$ cat src/rtl/sar_conv_scheduler_pkg.sv
// Shared types and defaults for the SAR conversion scheduler.
// Optional averaging build: define SAR_SCHED_AVG_EN.
package sar_pkg;

   localparam int SAR_W           = 8;
   localparam int DEF_SETTLE_CYC  = 2;
   localparam int DEF_TIMEOUT_CYC = 32;

   typedef enum logic [2:0] {
      ST_IDLE     = 3'd0,
      ST_SETTLE   = 3'd1,
      ST_CONVERT  = 3'd2,
      ST_WAIT_EOC = 3'd3,
      ST_STORE    = 3'd4,
      ST_NEXT     = 3'd5
   } sar_state_e;

endpackage

$ cat src/rtl/sar_conv_scheduler_if.sv
// Scheduler <-> SAR ADC / analog mux connection.
// Optional averaging build: define SAR_SCHED_AVG_EN (no effect on this bundle).
interface sar_conv_scheduler_if #(
   parameter int NUM_CH = 4
) ();
   import sar_pkg::*;

   localparam int CH_W = $clog2(NUM_CH);

   logic              adc_cnvst;
   logic [CH_W-1:0]   ch_sel;
   logic [SAR_W-1:0]  adc_sar;
   logic              adc_eoc;

   modport master (output adc_cnvst, output ch_sel, input adc_sar, input adc_eoc);
   modport slave  (input adc_cnvst, input ch_sel, output adc_sar, output adc_eoc);

endinterface

$ cat src/rtl/sar_conv_scheduler_chsel.sv
// Priority search for the next enabled channel (lowest enabled when i_first).
// Optional averaging build: define SAR_SCHED_AVG_EN (no effect on this module).
module sar_sched_chsel #(
   parameter int NUM_CH = 4,
   parameter int CH_W   = 2
) (
   input  logic [NUM_CH-1:0] i_mask,
   input  logic [CH_W-1:0]   i_cur,
   input  logic              i_first,
   output logic [CH_W-1:0]   o_next,
   output logic              o_found
);

   // Scan from the top down so the last hit is the lowest qualifying channel.
   always_comb begin
      o_next  = '0;
      o_found = 1'b0;
      for (int unsigned k = 0; k < NUM_CH; k++) begin
         if (i_mask[NUM_CH-1-k] && (i_first || ((NUM_CH-1-k) > 32'(i_cur)))) begin
            o_next  = CH_W'(NUM_CH-1-k);
            o_found = 1'b1;
         end
      end
   end

endmodule

$ cat src/rtl/sar_conv_scheduler.sv
// Multiplexed SAR ADC scan scheduler with per-channel result store and timeout.
// Optional 4-sample averaging per channel: define SAR_SCHED_AVG_EN.
module sar_conv_scheduler
   import sar_pkg::*;
#(
   parameter int NUM_CH      = 4,
   parameter int SETTLE_CYC  = DEF_SETTLE_CYC,
   parameter int TIMEOUT_CYC = DEF_TIMEOUT_CYC,
   localparam int CH_W       = $clog2(NUM_CH)
) (
   input  logic                 i_clk,
   input  logic                 i_rst_n,
   input  logic                 i_start,
   input  logic [NUM_CH-1:0]    i_ch_en,
   input  logic [CH_W-1:0]      i_rd_ch,
   output logic [SAR_W-1:0]     o_rd_data,
   output logic                 o_busy,
   output logic                 o_done,
   output logic                 o_timeout_err,
   output logic [NUM_CH-1:0]    o_res_valid,
   sar_conv_scheduler_if.master adc
);

   sar_state_e          r_state;
   logic [NUM_CH-1:0]   r_mask;
   logic [NUM_CH-1:0]   r_res_valid;
   logic [CH_W-1:0]     r_ch_sel;
   logic [3:0]          r_settle_cnt;
   logic [7:0]          r_tmo_cnt;
   logic [SAR_W-1:0]    r_result [NUM_CH];
   logic                r_done;
   logic                r_timeout_err;
`ifdef SAR_SCHED_AVG_EN
   logic [SAR_W+1:0]    r_acc;
   logic [1:0]          r_nconv;
   logic [SAR_W+1:0]    w_acc_sum;
`else
   logic [SAR_W-1:0]    r_cap;
`endif

   logic                w_search_first;
   logic [NUM_CH-1:0]   w_search_mask;
   logic [CH_W-1:0]     w_next_ch;
   logic                w_next_found;

   // In IDLE the live mask is searched from channel 0; afterwards the latched mask above ch_sel.
   assign w_search_first = (r_state == ST_IDLE);
   assign w_search_mask  = w_search_first ? i_ch_en : r_mask;

   sar_sched_chsel #(
      .NUM_CH (NUM_CH),
      .CH_W   (CH_W)
   ) u_chsel (
      .i_mask  (w_search_mask),
      .i_cur   (r_ch_sel),
      .i_first (w_search_first),
      .o_next  (w_next_ch),
      .o_found (w_next_found)
   );

`ifdef SAR_SCHED_AVG_EN
   assign w_acc_sum = r_acc + {2'b00, adc.adc_sar};
`endif

   always_ff @(posedge i_clk or negedge i_rst_n) begin
      if (!i_rst_n) begin
         r_state       <= ST_IDLE;
         r_mask        <= '0;
         r_res_valid   <= '0;
         r_ch_sel      <= '0;
         r_settle_cnt  <= '0;
         r_tmo_cnt     <= '0;
         r_done        <= 1'b0;
         r_timeout_err <= 1'b0;
         for (int unsigned i = 0; i < NUM_CH; i++) r_result[i] <= '0;
`ifdef SAR_SCHED_AVG_EN
         r_acc         <= '0;
         r_nconv       <= '0;
`else
         r_cap         <= '0;
`endif
      end else begin
         r_done <= 1'b0;
         case (r_state)
            ST_IDLE: begin
               if (i_start) begin
                  r_mask        <= i_ch_en;
                  r_res_valid   <= '0;
                  r_timeout_err <= 1'b0;
                  r_settle_cnt  <= '0;
                  if (w_next_found) begin
                     r_ch_sel <= w_next_ch;
                     r_state  <= ST_SETTLE;
`ifdef SAR_SCHED_AVG_EN
                     r_acc    <= '0;
                     r_nconv  <= '0;
`endif
                  end else begin
                     r_done <= 1'b1;
                  end
               end
            end
            ST_SETTLE: begin
               if (r_settle_cnt == 4'(SETTLE_CYC-1)) begin
                  r_settle_cnt <= '0;
                  r_state      <= ST_CONVERT;
               end else begin
                  r_settle_cnt <= r_settle_cnt + 4'd1;
               end
            end
            ST_CONVERT: begin
               r_tmo_cnt <= '0;
               r_state   <= ST_WAIT_EOC;
            end
            ST_WAIT_EOC: begin
               // eoc is tested before expiry so an eoc on the final cycle still succeeds.
               if (adc.adc_eoc) begin
`ifdef SAR_SCHED_AVG_EN
                  r_acc <= w_acc_sum;
                  if (r_nconv == 2'd3) begin
                     r_state <= ST_STORE;
                  end else begin
                     r_nconv <= r_nconv + 2'd1;
                     r_state <= ST_CONVERT;
                  end
`else
                  r_cap   <= adc.adc_sar;
                  r_state <= ST_STORE;
`endif
               end else if (r_tmo_cnt == 8'(TIMEOUT_CYC-1)) begin
                  r_timeout_err <= 1'b1;
                  r_state       <= ST_NEXT;
               end else begin
                  r_tmo_cnt <= r_tmo_cnt + 8'd1;
               end
            end
            ST_STORE: begin
`ifdef SAR_SCHED_AVG_EN
               r_result[r_ch_sel] <= r_acc[SAR_W+1:2];
`else
               r_result[r_ch_sel] <= r_cap;
`endif
               r_res_valid[r_ch_sel] <= 1'b1;
               r_state               <= ST_NEXT;
            end
            ST_NEXT: begin
               if (w_next_found) begin
                  r_ch_sel     <= w_next_ch;
                  r_settle_cnt <= '0;
                  r_state      <= ST_SETTLE;
`ifdef SAR_SCHED_AVG_EN
                  r_acc        <= '0;
                  r_nconv      <= '0;
`endif
               end else begin
                  r_done  <= 1'b1;
                  r_state <= ST_IDLE;
               end
            end
            default: r_state <= ST_IDLE;
         endcase
      end
   end

   assign adc.adc_cnvst   = (r_state == ST_CONVERT);
   assign adc.ch_sel      = r_ch_sel;
   assign o_busy          = (r_state != ST_IDLE);
   assign o_done          = r_done;
   assign o_timeout_err   = r_timeout_err;
   assign o_res_valid     = r_res_valid;
   assign o_rd_data       = (32'(i_rd_ch) < NUM_CH) ? r_result[i_rd_ch] : '0;

endmodule

$ cat src/flat_wrapper.sv
// flat-port wrapper written by rule: the top's interface ports become plain ports
module sar_conv_scheduler_flat import sar_pkg::*;
#(
   parameter int NUM_CH      = 4,
   parameter int SETTLE_CYC  = DEF_SETTLE_CYC,
   parameter int TIMEOUT_CYC = DEF_TIMEOUT_CYC,
   localparam int CH_W       = $clog2(NUM_CH)
)
  (i_clk, i_rst_n, i_start, i_ch_en, i_rd_ch, o_rd_data, o_busy, o_done, o_timeout_err, o_res_valid, adc_adc_cnvst, adc_ch_sel, adc_adc_sar, adc_adc_eoc);
  sar_conv_scheduler_if #(.NUM_CH(NUM_CH)) adc_i ();
  input  logic i_clk;
  input  logic i_rst_n;
  input  logic i_start;
  input  logic [NUM_CH-1:0] i_ch_en;
  input  logic [CH_W-1:0] i_rd_ch;
  output logic [SAR_W-1:0] o_rd_data;
  output logic o_busy;
  output logic o_done;
  output logic o_timeout_err;
  output logic [NUM_CH-1:0] o_res_valid;
  output wire logic [$bits(adc_i.adc_cnvst)-1:0] adc_adc_cnvst;
  output wire logic [$bits(adc_i.ch_sel)-1:0] adc_ch_sel;
  input wire logic [$bits(adc_i.adc_sar)-1:0] adc_adc_sar;
  input wire logic [$bits(adc_i.adc_eoc)-1:0] adc_adc_eoc;
  assign adc_adc_cnvst = adc_i.adc_cnvst;
  assign adc_ch_sel = adc_i.ch_sel;
  assign adc_i.adc_sar = adc_adc_sar;
  assign adc_i.adc_eoc = adc_adc_eoc;
  sar_conv_scheduler #(.NUM_CH(NUM_CH), .SETTLE_CYC(SETTLE_CYC), .TIMEOUT_CYC(TIMEOUT_CYC)) u_core (.i_clk(i_clk), .i_rst_n(i_rst_n), .i_start(i_start), .i_ch_en(i_ch_en), .i_rd_ch(i_rd_ch), .o_rd_data(o_rd_data), .o_busy(o_busy), .o_done(o_done), .o_timeout_err(o_timeout_err), .o_res_valid(o_res_valid), .adc(adc_i));
endmodule
$ cat config.mk
export PLATFORM = ihp-sg13g2
export DESIGN_NAME = sar_conv_scheduler_flat
export DESIGN_NICKNAME = d
export VERILOG_FILES = /design/src/rtl/sar_conv_scheduler_pkg.sv /design/src/rtl/sar_conv_scheduler_if.sv /design/src/rtl/sar_conv_scheduler_chsel.sv /design/src/rtl/sar_conv_scheduler.sv /design/src/flat_wrapper.sv
export SDC_FILE = /design/constraint.sdc
export NUM_CORES = 1
export LEC_CHECK = 0
export CORE_MARGIN = 25
export CORE_UTILIZATION = 40
export CTS_CLUSTER_SIZE = 8
export DETAILED_ROUTE_END_ITERATION = 10
export DONT_BUFFER_PORTS = 1
export PLACE_DENSITY = 0.58
export SLEW_MARGIN = 30
export SYNTH_ARGS = -nofsm -noshare
export SYNTH_HDL_FRONTEND = slang
export SYNTH_SLANG_ARGS = --single-unit
export TNS_END_PERCENT = 100
$ cat constraint.sdc
create_clock -name i_clk -period 2.4 [get_ports i_clk]
set_clock_uncertainty 0.2 [all_clocks]
set_input_delay 0.36 -clock i_clk [delete_from_list [all_inputs] [get_ports i_clk]]
set_output_delay 0.36 -clock i_clk [all_outputs]
set_load 0.02 [all_outputs]
==> impl_metrics.csv, run 1 <==
group,metric,value,unit
clocking,cts_tree,"done",
placed_design,dpl_worst_slack,834,ps
route,drt_wl_total,10200,um
route,post_detailed_route_count_of_antenna_violating_nets,0,
placed_design,gp_congestion,0.478,
sta,final.setup.worst_slack,581,ps
grt,grt_usage,0.0496,
grt,grt_antenna_before_repair,0,
synthesis,flop_and_latch_count_out_of_synthesis,66,
finish,share_of_final_layout_standard_cells_stronger_than_drive_strength_1,0.0685,
synthesis,synthCells,268,
synthesis,ys_types,30,
finish,instances_no_fill,321,
floorplan,floorplan.initialDensity,0.410,
sta,fin_hold_ws,29.3,ps
job,maxCapViolations,0,
synthesis,flip_flop_cell_with_the_highest_count_after_synthesis,"sg13g2_dfrbpq_1",
placed_design,buffers_on_ports,0,
sta,max-slew-margin-rel,0.855,
clocking,cts-resized-gates,0,
power,power.static_leakage,0.509,uW
sta,rsz_0062_raised_after_global_routing,"no",
route,detail_route.wl_per_cell,31.8,um
setup_path,crit_path_frequent_cell,"sg13g2_buf_1",
sta,fanout_violations,1,
sta,fin_crit,1820,ps
synthesis,sequential_cell_area_fraction_in_the_yosys_report,0.566,
clocking,clock_path_buffers,2,
clocking,clock_sink_total,66,
floorplan,floorplan.rows,31,
outcome,outcome,"complete, but fails checks",
setup_path,cp_data_required_time,1840,ps
synthesis,ys.warnings.count,1,
finish,antenna_diode_count,0,
grt,grt.overflow.total,0,
power,power_per_cell_area,615,nW/um^2
finish,design.final.nets,327,
sta,worstMarginPinSlew,365,ps
setup_path,worstPathMaxFanout,8,
grt,vias_in_the_first_global_route,2212,
floorplan,floorplan.core_area,13900,um^2
route,drc_errors,0,
setup_path,crit_family,"buffers and inverters",
floorplan,chip_height,170,um
finish,area_growth,12.6,%
setup_path,worstPathArrival,1260,ps
floorplan,chipWidth,170,um
outcome,failed_checks,"fanout limit",
clocking,clk_latency,330,ps
synthesis,syn_area,5720,um^2
clocking,clock_tree.htree_level_count,4,
route,via_count,2153,
synthesis,synth.avg_cell_area,21.3,um^2
sta,timing.final.crit_share,0.758,
sta,timing_hold_violations_final,0,
floorplan,top_level_pins,36,
setup_path,critical_path.startpoint_type,"flop",
placed_design,post-dp-hpwl,6270,um
floorplan,floorplan.die_area,28700,um^2
setup_path,crit_chain,"buf_1 > nor2b_1 > and2_1 > buf_1",
route,drtIter0Drc,159,
clocking,clk_root_buffer_cell,"sg13g2_buf_4",
route,via_per_inst,6.71,
clocking,clock_buffers_created_by_tritoncts,17,
sta,slew_violations,0,
sta,setup-violations-final,0,
grt,largest_net_degree_at_the_start_of_global_routing,43,
setup_path,criticalPathCategory,"reg -> out",
route,drt-pass1-iter-count,4,
setup_path,critical_path_s_largest_stage_delay,260,ps
setup_path,timing.critical_path.to_type,"output port",
setup_path,crit_path_top_delay_cell,"sg13g2_dfrbpq_1",
sta,clock.fmax,550,MHz
power,peakVddDrop,8.12,mV
clocking,path_clk_slew,30,ps
sta,setup_total_negative_slack,0,ps
floorplan,number_of_well_tap_cells_placed,0,
grt,grt_pass1_wl,15500,um
min_path,holdCritPathClass,"in -> reg",
setup_path,critical_path_buf_inv_count,2,
placed_design,total_instance_count_after_detailed_placement,264,
synthesis,postSynthNetCount,286,
[final timing paths]
check / from / endpoint / slack [ps] / cells after the start
max: u_core.r_state[1] / adc_adc_cnvst / 580 / 4
min in group asynchronous: i_rst_n / u_core.r_result[17] / 510 / 2
min: i_start / u_core.o_res_valid[3] / 30 / 3
max in group asynchronous: i_rst_n / u_core.r_cap[5] / 780 / 5
min reg2reg: u_core.r_tmo_cnt[4] / u_core.r_tmo_cnt[4] / 100 / 2
max reg2reg: u_core.r_state[0] / u_core.adc.ch_sel[0] / 790 / 7
[stage by stage]
step,util,total power (uW),area [um^2]
after floorplan,-,2930,5720
after global placement,0.405,3090,5650
after detailed placement,0.405,3090,5650
after CTS,0.456,3990,6360
after global routing,0.462,4180,6440
final,0.462,3960,6440
[routing by layer]
layer   GRT usage  up-vias  wire length, um
Metal1          -     1115                -
Metal5          0        -                0
Metal2      0.122     1012             5290
Metal3     0.0813       26             4730
Metal4          0        0              194
[final cells by class]
cell class	count	area (um^2)
multi-input cells	176	2280
clock buffers	17	392
clock inverters	14	76.2
fillers	797	7510
inverters	16	87.1
flip-flops and latches	66	3230
repair buffers	32	368
[power by group]
group	internal [uW]	switching [uW]	total, uW
Clock	519	328	848
Sequential	2080	248	2320
Combinational	407	381	788
Total	3000	957	3960
[cell usage after synthesis (3+ instances only)]
master	n	area share
sg13g2_nand4_1	4	0.0076
sg13g2_nand2_1	14	0.018
sg13g2_nand3b_1	4	0.0089
sg13g2_buf_1	4	0.0051
sg13g2_nand3_1	12	0.019
sg13g2_mux2_1	44	0.14
sg13g2_and2_1	5	0.0079
sg13g2_inv_1	16	0.015
sg13g2_nor2b_1	5	0.0079
sg13g2_nor2_1	13	0.017
sg13g2_buf_4	3	0.0076
sg13g2_dfrbpq_1	66	0.57
sg13g2_xor2_1	3	0.0076
sg13g2_mux4_1	8	0.053
sg13g2_nand2b_1	7	0.011
sg13g2_o21ai_1	17	0.027
sg13g2_nor3_1	5	0.0079
sg13g2_a22oi_1	9	0.017
sg13g2_nor4_1	3	0.0057
sg13g2_a21oi_1	12	0.019
[tightest hold or removal path: cells and delay by family]
family | cells | cell delay (ps)
simple gates | 1 | 50
compound gates | 2 | 120
[registers in the layout, summed over array words and instances, names as in the netlist]
signal                flops
u_core.adc.ch_sel         2
u_core.o_done             1
u_core.o_res_valid        4
u_core.o_timeout_err      1
u_core.r_cap              8
u_core.r_mask             3
u_core.r_result          32
u_core.r_settle_cnt       4
u_core.r_state            3
u_core.r_tmo_cnt          8
[cell families (layout without fill, tap and decap cells)]
family                 after synthesis  in the layout  share of synthesized area
AO/OA/AOI/OAI                       40             40                     0.0675
XOR/XNOR                             4              4                     0.0102
buffers and inverters               26             79                     0.0352
flip-flops                          66             66                      0.566
multiplexers                        52             52                      0.193
AND/OR/NAND/NOR                     80             80                      0.129
[layout by cell type (no fill, tap or decap), types with 9 or more instances in the layout]
| cell type | synthesis | routed |
|---|---|---|
| sg13g2_dfrbpq_1 | 66 | 66 |
| sg13g2_mux2_1 | 44 | 44 |
| sg13g2_inv_1 | 16 | 30 |
| sg13g2_o21ai_1 | 17 | 17 |
| sg13g2_buf_1 | 4 | 17 |
| sg13g2_buf_8 | 1 | 16 |
| sg13g2_dlygate4sd3_1 | 0 | 15 |
| sg13g2_nand2_1 | 14 | 14 |
| sg13g2_nor2_1 | 13 | 13 |
| sg13g2_nand3_1 | 12 | 12 |
| sg13g2_a21oi_1 | 12 | 12 |
| sg13g2_a22oi_1 | 9 | 9 |
[what timing repair did]
| item | 4_1_cts | 5_1_grt |
|---|---|---|
| setup buffers | 0 | 0 |
| hold endpoints to repair | 57 | 0 |
| hold buffers | 15 | 0 |
(Power assumes the default switching activity.)
==> run 2, diff against run 1 <==
ABC_AREA = 1   (was not set)
PLACE_DENSITY = 0.61   (was 0.58)
clock period = 1.6 ns   (was 2.4 ns; I/O delays follow)
==> run 2 against run 1 <==
The run still ends with fanout limit unresolved. Sequential share of layout area is 1.3 points lower. Critical path type unchanged. Utilization is 0.99 points higher. Cell count is 36% higher. Clock power rose by 50%. Synthesized area up 1.0%. Register-to-register slack got worse by 590 ps. Hold slack worse by 9.3 ps.
==> impl_metrics.csv, run 2 <==
group,metric,value,unit
job,maxCapViolations,0,
route,route.layer.metal2.wl,5490,um
sta,worstMarginPinSlew,326,ps
clocking,clock_buffers_created_by_tritoncts,17,
sta,rsz_0062_raised_after_global_routing,"no",
setup_path,crit_chain,"nor2_2 > nand2_2 > buf_1",
finish,top_register,"u_core.r_result",
sta,max-slew-margin-rel,0.870,
synthesis,flip_flop_cell_with_the_highest_count_after_synthesis,"sg13g2_dfrbpq_1",
finish,top_regs,"u_core.r_result: 32 flops, u_core.r_cap: 8 flops, u_core.r_tmo_cnt: 8 flops",
grt,vias_in_the_first_global_route,2647,
route,drtIter0Drc,139,
power,power.static_leakage,0.494,uW
route,detail_route.wl_per_cell,24.0,um
finish,instances_no_fill,436,
floorplan,floorplan.die_area,29000,um^2
synthesis,ys_types,24,
power,clock_power_share,0.208,
sta,timing.final.crit_share,0.934,
clocking,clock_tree.htree_level_count,4,
finish,area_growth,14.3,%
placed_design,post-dp-hpwl,7580,um
sta,setup_total_negative_slack,0,ps
clocking,clk_latency,330,ps
synthesis,postSynthNetCount,394,
finish,largest_reg_flops,32,
grt,grt_pass1_wl,16800,um
synthesis,flop_and_latch_count_out_of_synthesis,66,
grt,grt_antenna_before_repair,0,
synthesis,ys.warnings.count,1,
grt,global_routing_metal2_resource_utilization,0.129,
clocking,clock_path_buffers,2,
finish,share_of_final_layout_standard_cells_stronger_than_drive_strength_1,0.0872,
clocking,path_clk_slew,40,ps
power,power_internal,4420,uW
route,drc_errors,0,
grt,global_route.usage.metal3,0.0844,
synthesis,synth_area_leaders,"sg13g2_dfrbpq_1, sg13g2_nand2_1, sg13g2_o21ai_1, sg13g2_a21oi_1, sg13g2_nor2_1",
power,p_sw,1650,uW
clocking,clock_sink_total,66,
power,pwr-share-comb,0.233,
synthesis,netlist_top_cells_count,"sg13g2_nand2_1, sg13g2_dfrbpq_1, sg13g2_o21ai_1",
grt,largest_net_degree_at_the_start_of_global_routing,67,
route,metal4RoutedLength,119,um
outcome,outcome,"complete, but fails checks",
floorplan,floorplan.initialDensity,0.412,
route,post_detailed_route_count_of_antenna_violating_nets,0,
floorplan,top_level_pins,36,
placed_design,total_instance_count_after_detailed_placement,386,
power,seq_power_share,0.558,
grt,grt_util_metal4,0,
sta,clock.fmax,669,MHz
sta,slew_violations,0,
power,total_power,6070,uW
sta,fanout_violations,2,
synthesis,syn_area,5780,um^2
finish,fin_util,0.472,
power,power_per_cell_area,920,nW/um^2
route,via_count,2621,
floorplan,chipWidth,170,um
setup_path,cp_data_required_time,1160,ps
power,peakVddDrop,17.0,mV
setup_path,timing.critical_path.to_type,"output port",
setup_path,crit_family,"simple AND/OR/NAND/NOR gates",
synthesis,synthDominantAreaCellType,"sg13g2_dfrbpq_1",
route,via_per_inst,6.01,
placed_design,gp_congestion,0.487,
clocking,cts_tree,"done",
finish,antenna_diode_count,0,
synthesis,post-synth-top-count-cell,"sg13g2_nand2_1",
sta,fin_crit,1490,ps
synthesis,synth.avg_cell_area,15.4,um^2
grt,grt_peak_use_layer,"Metal2",
setup_path,criticalPathCategory,"reg -> out",
finish,layout_common_cells,"sg13g2_nand2_1, sg13g2_dfrbpq_1, sg13g2_inv_1",
route,drt-pass1-iter-count,4,
sta,final.setup.worst_slack,106,ps
synthesis,sequential_cell_area_fraction_in_the_yosys_report,0.560,
placed_design,buffers_on_ports,0,
route,routed_wire_length_on_metal3,4850,um
clocking,clk_root_buffer_cell,"sg13g2_buf_4",
setup_path,critical_path_buf_inv_count,1,
grt,grt.overflow.total,0,
floorplan,chip_height,170,um
outcome,failed_checks,"fanout limit",
floorplan,floorplan.rows,31,
sta,timing_hold_violations_final,0,
route,drt_wl_total,10500,um
sta,setup-violations-final,0,
floorplan,floorplan.core_area,14000,um^2
setup_path,worstPathMaxFanout,8,
floorplan,number_of_well_tap_cells_placed,0,
power,p_sw_frac,0.272,
finish,layout_commonest_cell,"sg13g2_nand2_1",
finish,design.final.nets,442,
placed_design,dpl_worst_slack,185,ps
synthesis,synthCells,376,
setup_path,crit_path_top_delay_cell,"sg13g2_dfrbpq_1",
grt,grt_usage,0.0521,
setup_path,worstPathArrival,1050,ps
synthesis,yosys.area.top_type_share,0.560,
setup_path,critical_path_s_largest_stage_delay,250,ps
min_path,holdCritPathClass,"in -> reg",
setup_path,critical_path.startpoint_type,"flop",
-- run 2: cell types whose count changed after synthesis, sizes merged, moves of 16 or more --
cell	change
mux2	-43
inv	+20
o21ai	+23
a21oi	+26
nor2	+16
nand2	+91
-- run 2: per-layer routing --
layer   share of wire  vias to the layer above
Metal2           0.52                     1197
Metal3           0.46                       35
Metal5              0                        -
Metal4          0.011                        0
Metal1              -                     1389
-- run 2: cell families (layout without fill, tap and decap cells) --
kind of cell,after synthesis,after routing,share of synthesized area
AND/OR/NAND/NOR,174,174,0.244
AO/OA/AOI/OAI,86,86,0.138
flip-flops,66,66,0.560
buffers and inverters,48,108,0.0534
XOR/XNOR,1,1,0.00251
multiplexers,1,1,0.00314
-- run 2: through the flow --
stage	instance area, um^2	hold WS (ps)
6_report	6600	20.0
5_1_grt	6600	28.2
4_1_cts	6510	-144
3_5_place_dp	5830	80.8
3_3_place_gp	5830	79.1
2_1_floorplan	5780	64.6
-- run 2: path summary, 6_finish.rpt --
check | from | end | slack [ps] | cells past startpoint
min in group asynchronous | i_rst_n | u_core.r_state[1] | 400 | 2
min | i_ch_en[0] | u_core.adc.ch_sel[0] | 20 | 4
max | u_core.r_state[1] | o_busy | 110 | 3
min reg2reg | u_core.r_tmo_cnt[4] | u_core.r_tmo_cnt[4] | 90 | 2
max in group asynchronous | i_rst_n | u_core.o_res_valid[1] | 740 | 2
max reg2reg | u_core.r_state[1] | u_core.r_tmo_cnt[5] | 200 | 8
-- run 2: cell type report --
type                    instances  area, um^2
flip-flops and latches         66        3230
clock buffers                  17         392
clock inverters                14        76.2
fillers                       845        7400
multi-input cells             262        2240
inverters                      36         205
repair buffers                 41         463
-- run 2: worst reg2reg max path, stage delays in order (launching register included) --
cell             delay [ps]
sg13g2_dfrbpq_1         270
sg13g2_nand3_1          190
sg13g2_nor2_2           120
sg13g2_nand2_2          130
sg13g2_nand2_2          100
sg13g2_inv_2             70
sg13g2_nor2b_1           90
sg13g2_nor2_1            60
sg13g2_nor2_1            50
-- run 2: power groups by stage --
stage	logic (uW)	clock network, uW	registers (uW)
floorplan	1090	0	3330
finish	1420	1270	3390
detailed placement	1350	0	3420
global route	1620	1370	3460
global placement	1330	0	3410
CTS	1370	1300	3400
-- run 2: timing repair --
| action | CTS | global route |
|---|---|---|
| hold endpoints to repair | 83 | 66 |
| setup buffers | 0 | 4 |
| hold buffers | 13 | 2 |
| setup endpoints to repair | 0 | 2 |
| gates resized for setup | 0 | 1 |
==> run 3, diff against run 2 <==
RECOVER_POWER = 50   (was not set)
==> run 3 against run 2 <==
The run still ends with fanout limit unresolved. Highest routed layer unchanged. First-iteration DRC count is 0.72% higher. Utilization shrank 0.22 points. Combinational power is essentially flat. Critical endpoint unchanged.
==> impl_metrics.csv, run 3 (synthesis results as in run 2) <==
group,metric,value,unit
outcome,outcome,"complete, but fails checks",
outcome,failed_checks,"fanout limit",
floorplan,floorplan.core_area,14000,um^2
grt,vias_in_the_first_global_route,2647,
finish,largest_reg_flops,32,
sta,timing_hold_violations_final,0,
setup_path,criticalPathCategory,"reg -> out",
finish,top_register,"u_core.r_result",
sta,fanout_violations,2,
sta,max-slew-margin-rel,0.817,
finish,fillers,847,
clocking,cts_tree,"done",
setup_path,worstRegToRegCells,8,
grt,grt_antenna_before_repair,0,
setup_path,reg2reg_setup_slack,200,ps
setup_path,worstPathMaxFanout,8,
placed_design,placedInstanceArea,5830,um^2
finish,design_area,6570,um^2
floorplan,top_level_pins,36,
sta,clock.fmax,669,MHz
setup_path,r2r_start,"u_core.r_state[1]",
route,via_per_inst,6.03,
route,drtIter0Drc,140,
route,drt_wl_total,10400,um
finish,area_growth,13.8,%
route,detail_route.wl_per_cell,23.9,um
floorplan,floorplan.initialDensity,0.412,
finish,antenna_diode_count,0,
setup_path,timing.critical_path.to_type,"output port",
min_path,launch_instance_of_the_worst_min_delay_path,"i_ch_en[0]",
sta,fin_crit,1490,ps
finish,design.final.nets,442,
setup_path,cp-startpoint,"u_core.r_state[1]",
route,post_detailed_route_count_of_antenna_violating_nets,0,
clocking,clock_tree.htree_level_count,4,
route,drt-pass1-iter-count,4,
grt,grt.overflow.total,0,
grt,largest_net_degree_at_the_start_of_global_routing,67,
clocking,clk_root_buffer_cell,"sg13g2_buf_4",
min_path,holdCritPathClass,"in -> reg",
setup_path,critical_path.startpoint_type,"flop",
clocking,clock_path_buffers,2,
floorplan,number_of_well_tap_cells_placed,0,
sta,setup-violations-final,0,
placed_design,gp_congestion,0.487,
power,power.static_leakage,0.495,uW
power,power_per_cell_area,923,nW/um^2
clocking,clock_buffers_created_by_tritoncts,17,
sta,setup_total_negative_slack,0,ps
clocking,clk_latency,330,ps
min_path,whs_endpoint,"u_core.adc.ch_sel[0]",
placed_design,post-dp-hpwl,7580,um
finish,fin_util,0.469,
finish,layout_commonest_cell,"sg13g2_nand2_1",
finish,share_of_final_layout_standard_cells_stronger_than_drive_strength_1,0.0872,
setup_path,cp_data_required_time,1160,ps
job,maxCapViolations,0,
min_path,hold-path-cell-count,4,
floorplan,floorplan.rows,31,
clocking,path_clk_slew,40,ps
setup_path,worstReg2RegEnd,"u_core.r_tmo_cnt[5]",
grt,grt_pass1_wl,16800,um
route,drc_errors,0,
setup_path,worstPathArrival,1050,ps
floorplan,chipWidth,170,um
clocking,clock_sink_total,66,
power,peakVddDrop,16.9,mV
route,via_count,2627,
sta,rsz_0062_raised_after_global_routing,"no",
placed_design,buffers_on_ports,0,
grt,grt_usage,0.0521,
floorplan,floorplan.die_area,29000,um^2
floorplan,chip_height,170,um
sta,worstMarginPinSlew,458,ps
sta,timing.final.crit_share,0.934,
finish,top_regs,"u_core.r_result: 32 flops, u_core.r_cap: 8 flops, u_core.r_tmo_cnt: 8 flops",
sta,slew_violations,0,
finish,layout_common_cells,"sg13g2_nand2_1, sg13g2_dfrbpq_1, sg13g2_inv_1",
run 3: how the worst max path moves through the flow:
stage | end | slack, ps | cells past startpoint
CTS | o_busy | 50 | 3
finish | o_busy | 110 | 3
detailed placement | u_core.r_state[1] | 190 | 8
floorplan | o_rd_data[5] | 300 | 5
global route | o_busy | 20 | 3
global placement | u_core.r_state[1] | 230 | 8
run 3: per-stage QoR:
step | power, uW | hold slack [ps] | instances | setup WS, ps
after global placement | 4740 | 79.1 | 386 | 226
after CTS | 6070 | -144 | 430 | 50.6
after floorplan | 4410 | 64.6 | 376 | 296
after global routing | 6440 | 28.2 | 436 | 17.5
final | 6070 | 20.6 | 436 | 106
after detailed placement | 4770 | 80.8 | 386 | 185
run 3: cell type report:
class,instances,area (um^2),share of cell area
Multi-Input combinational cell,262,2240,0.340
Clock buffer,17,392,0.0596
Sequential cell,66,3230,0.492
Timing Repair Buffer,41,432,0.0657
Inverter,36,205,0.0312
Clock inverter,14,76.2,0.0116
run 3: power by group:
| group | internal, uW | total [uW] | switching (uW) |
|---|---|---|---|
| Combinational | 533 | 1410 | 882 |
| Sequential | 3100 | 3390 | 285 |
| Clock | 779 | 1260 | 485 |
| Total | 4420 | 6070 | 1650 |
run 3: worst max-delay path: stages, from the launching register on:
cell             delay, ps
sg13g2_dfrbpq_1        250
sg13g2_nor2_2          160
sg13g2_nand2_2         150
sg13g2_buf_1           150
run 3: repair_timing:
item                       in CTS  in global routing
setup endpoints to repair       0                  2
setup buffers                   0                  4
gates resized for setup         0                  1
hold endpoints to repair       83                 66
hold buffers                   13                  2
run 3: metal layers:
| layer | GRT usage | vias to the layer above | wire length [um] |
|---|---|---|---|
| Metal1 | - | 1388 | - |
| Metal3 | 0.0844 | 38 | 4840 |
| Metal5 | 0 | - | 0 |
| Metal2 | 0.129 | 1201 | 5450 |
| Metal4 | 0 | 0 | 145 |
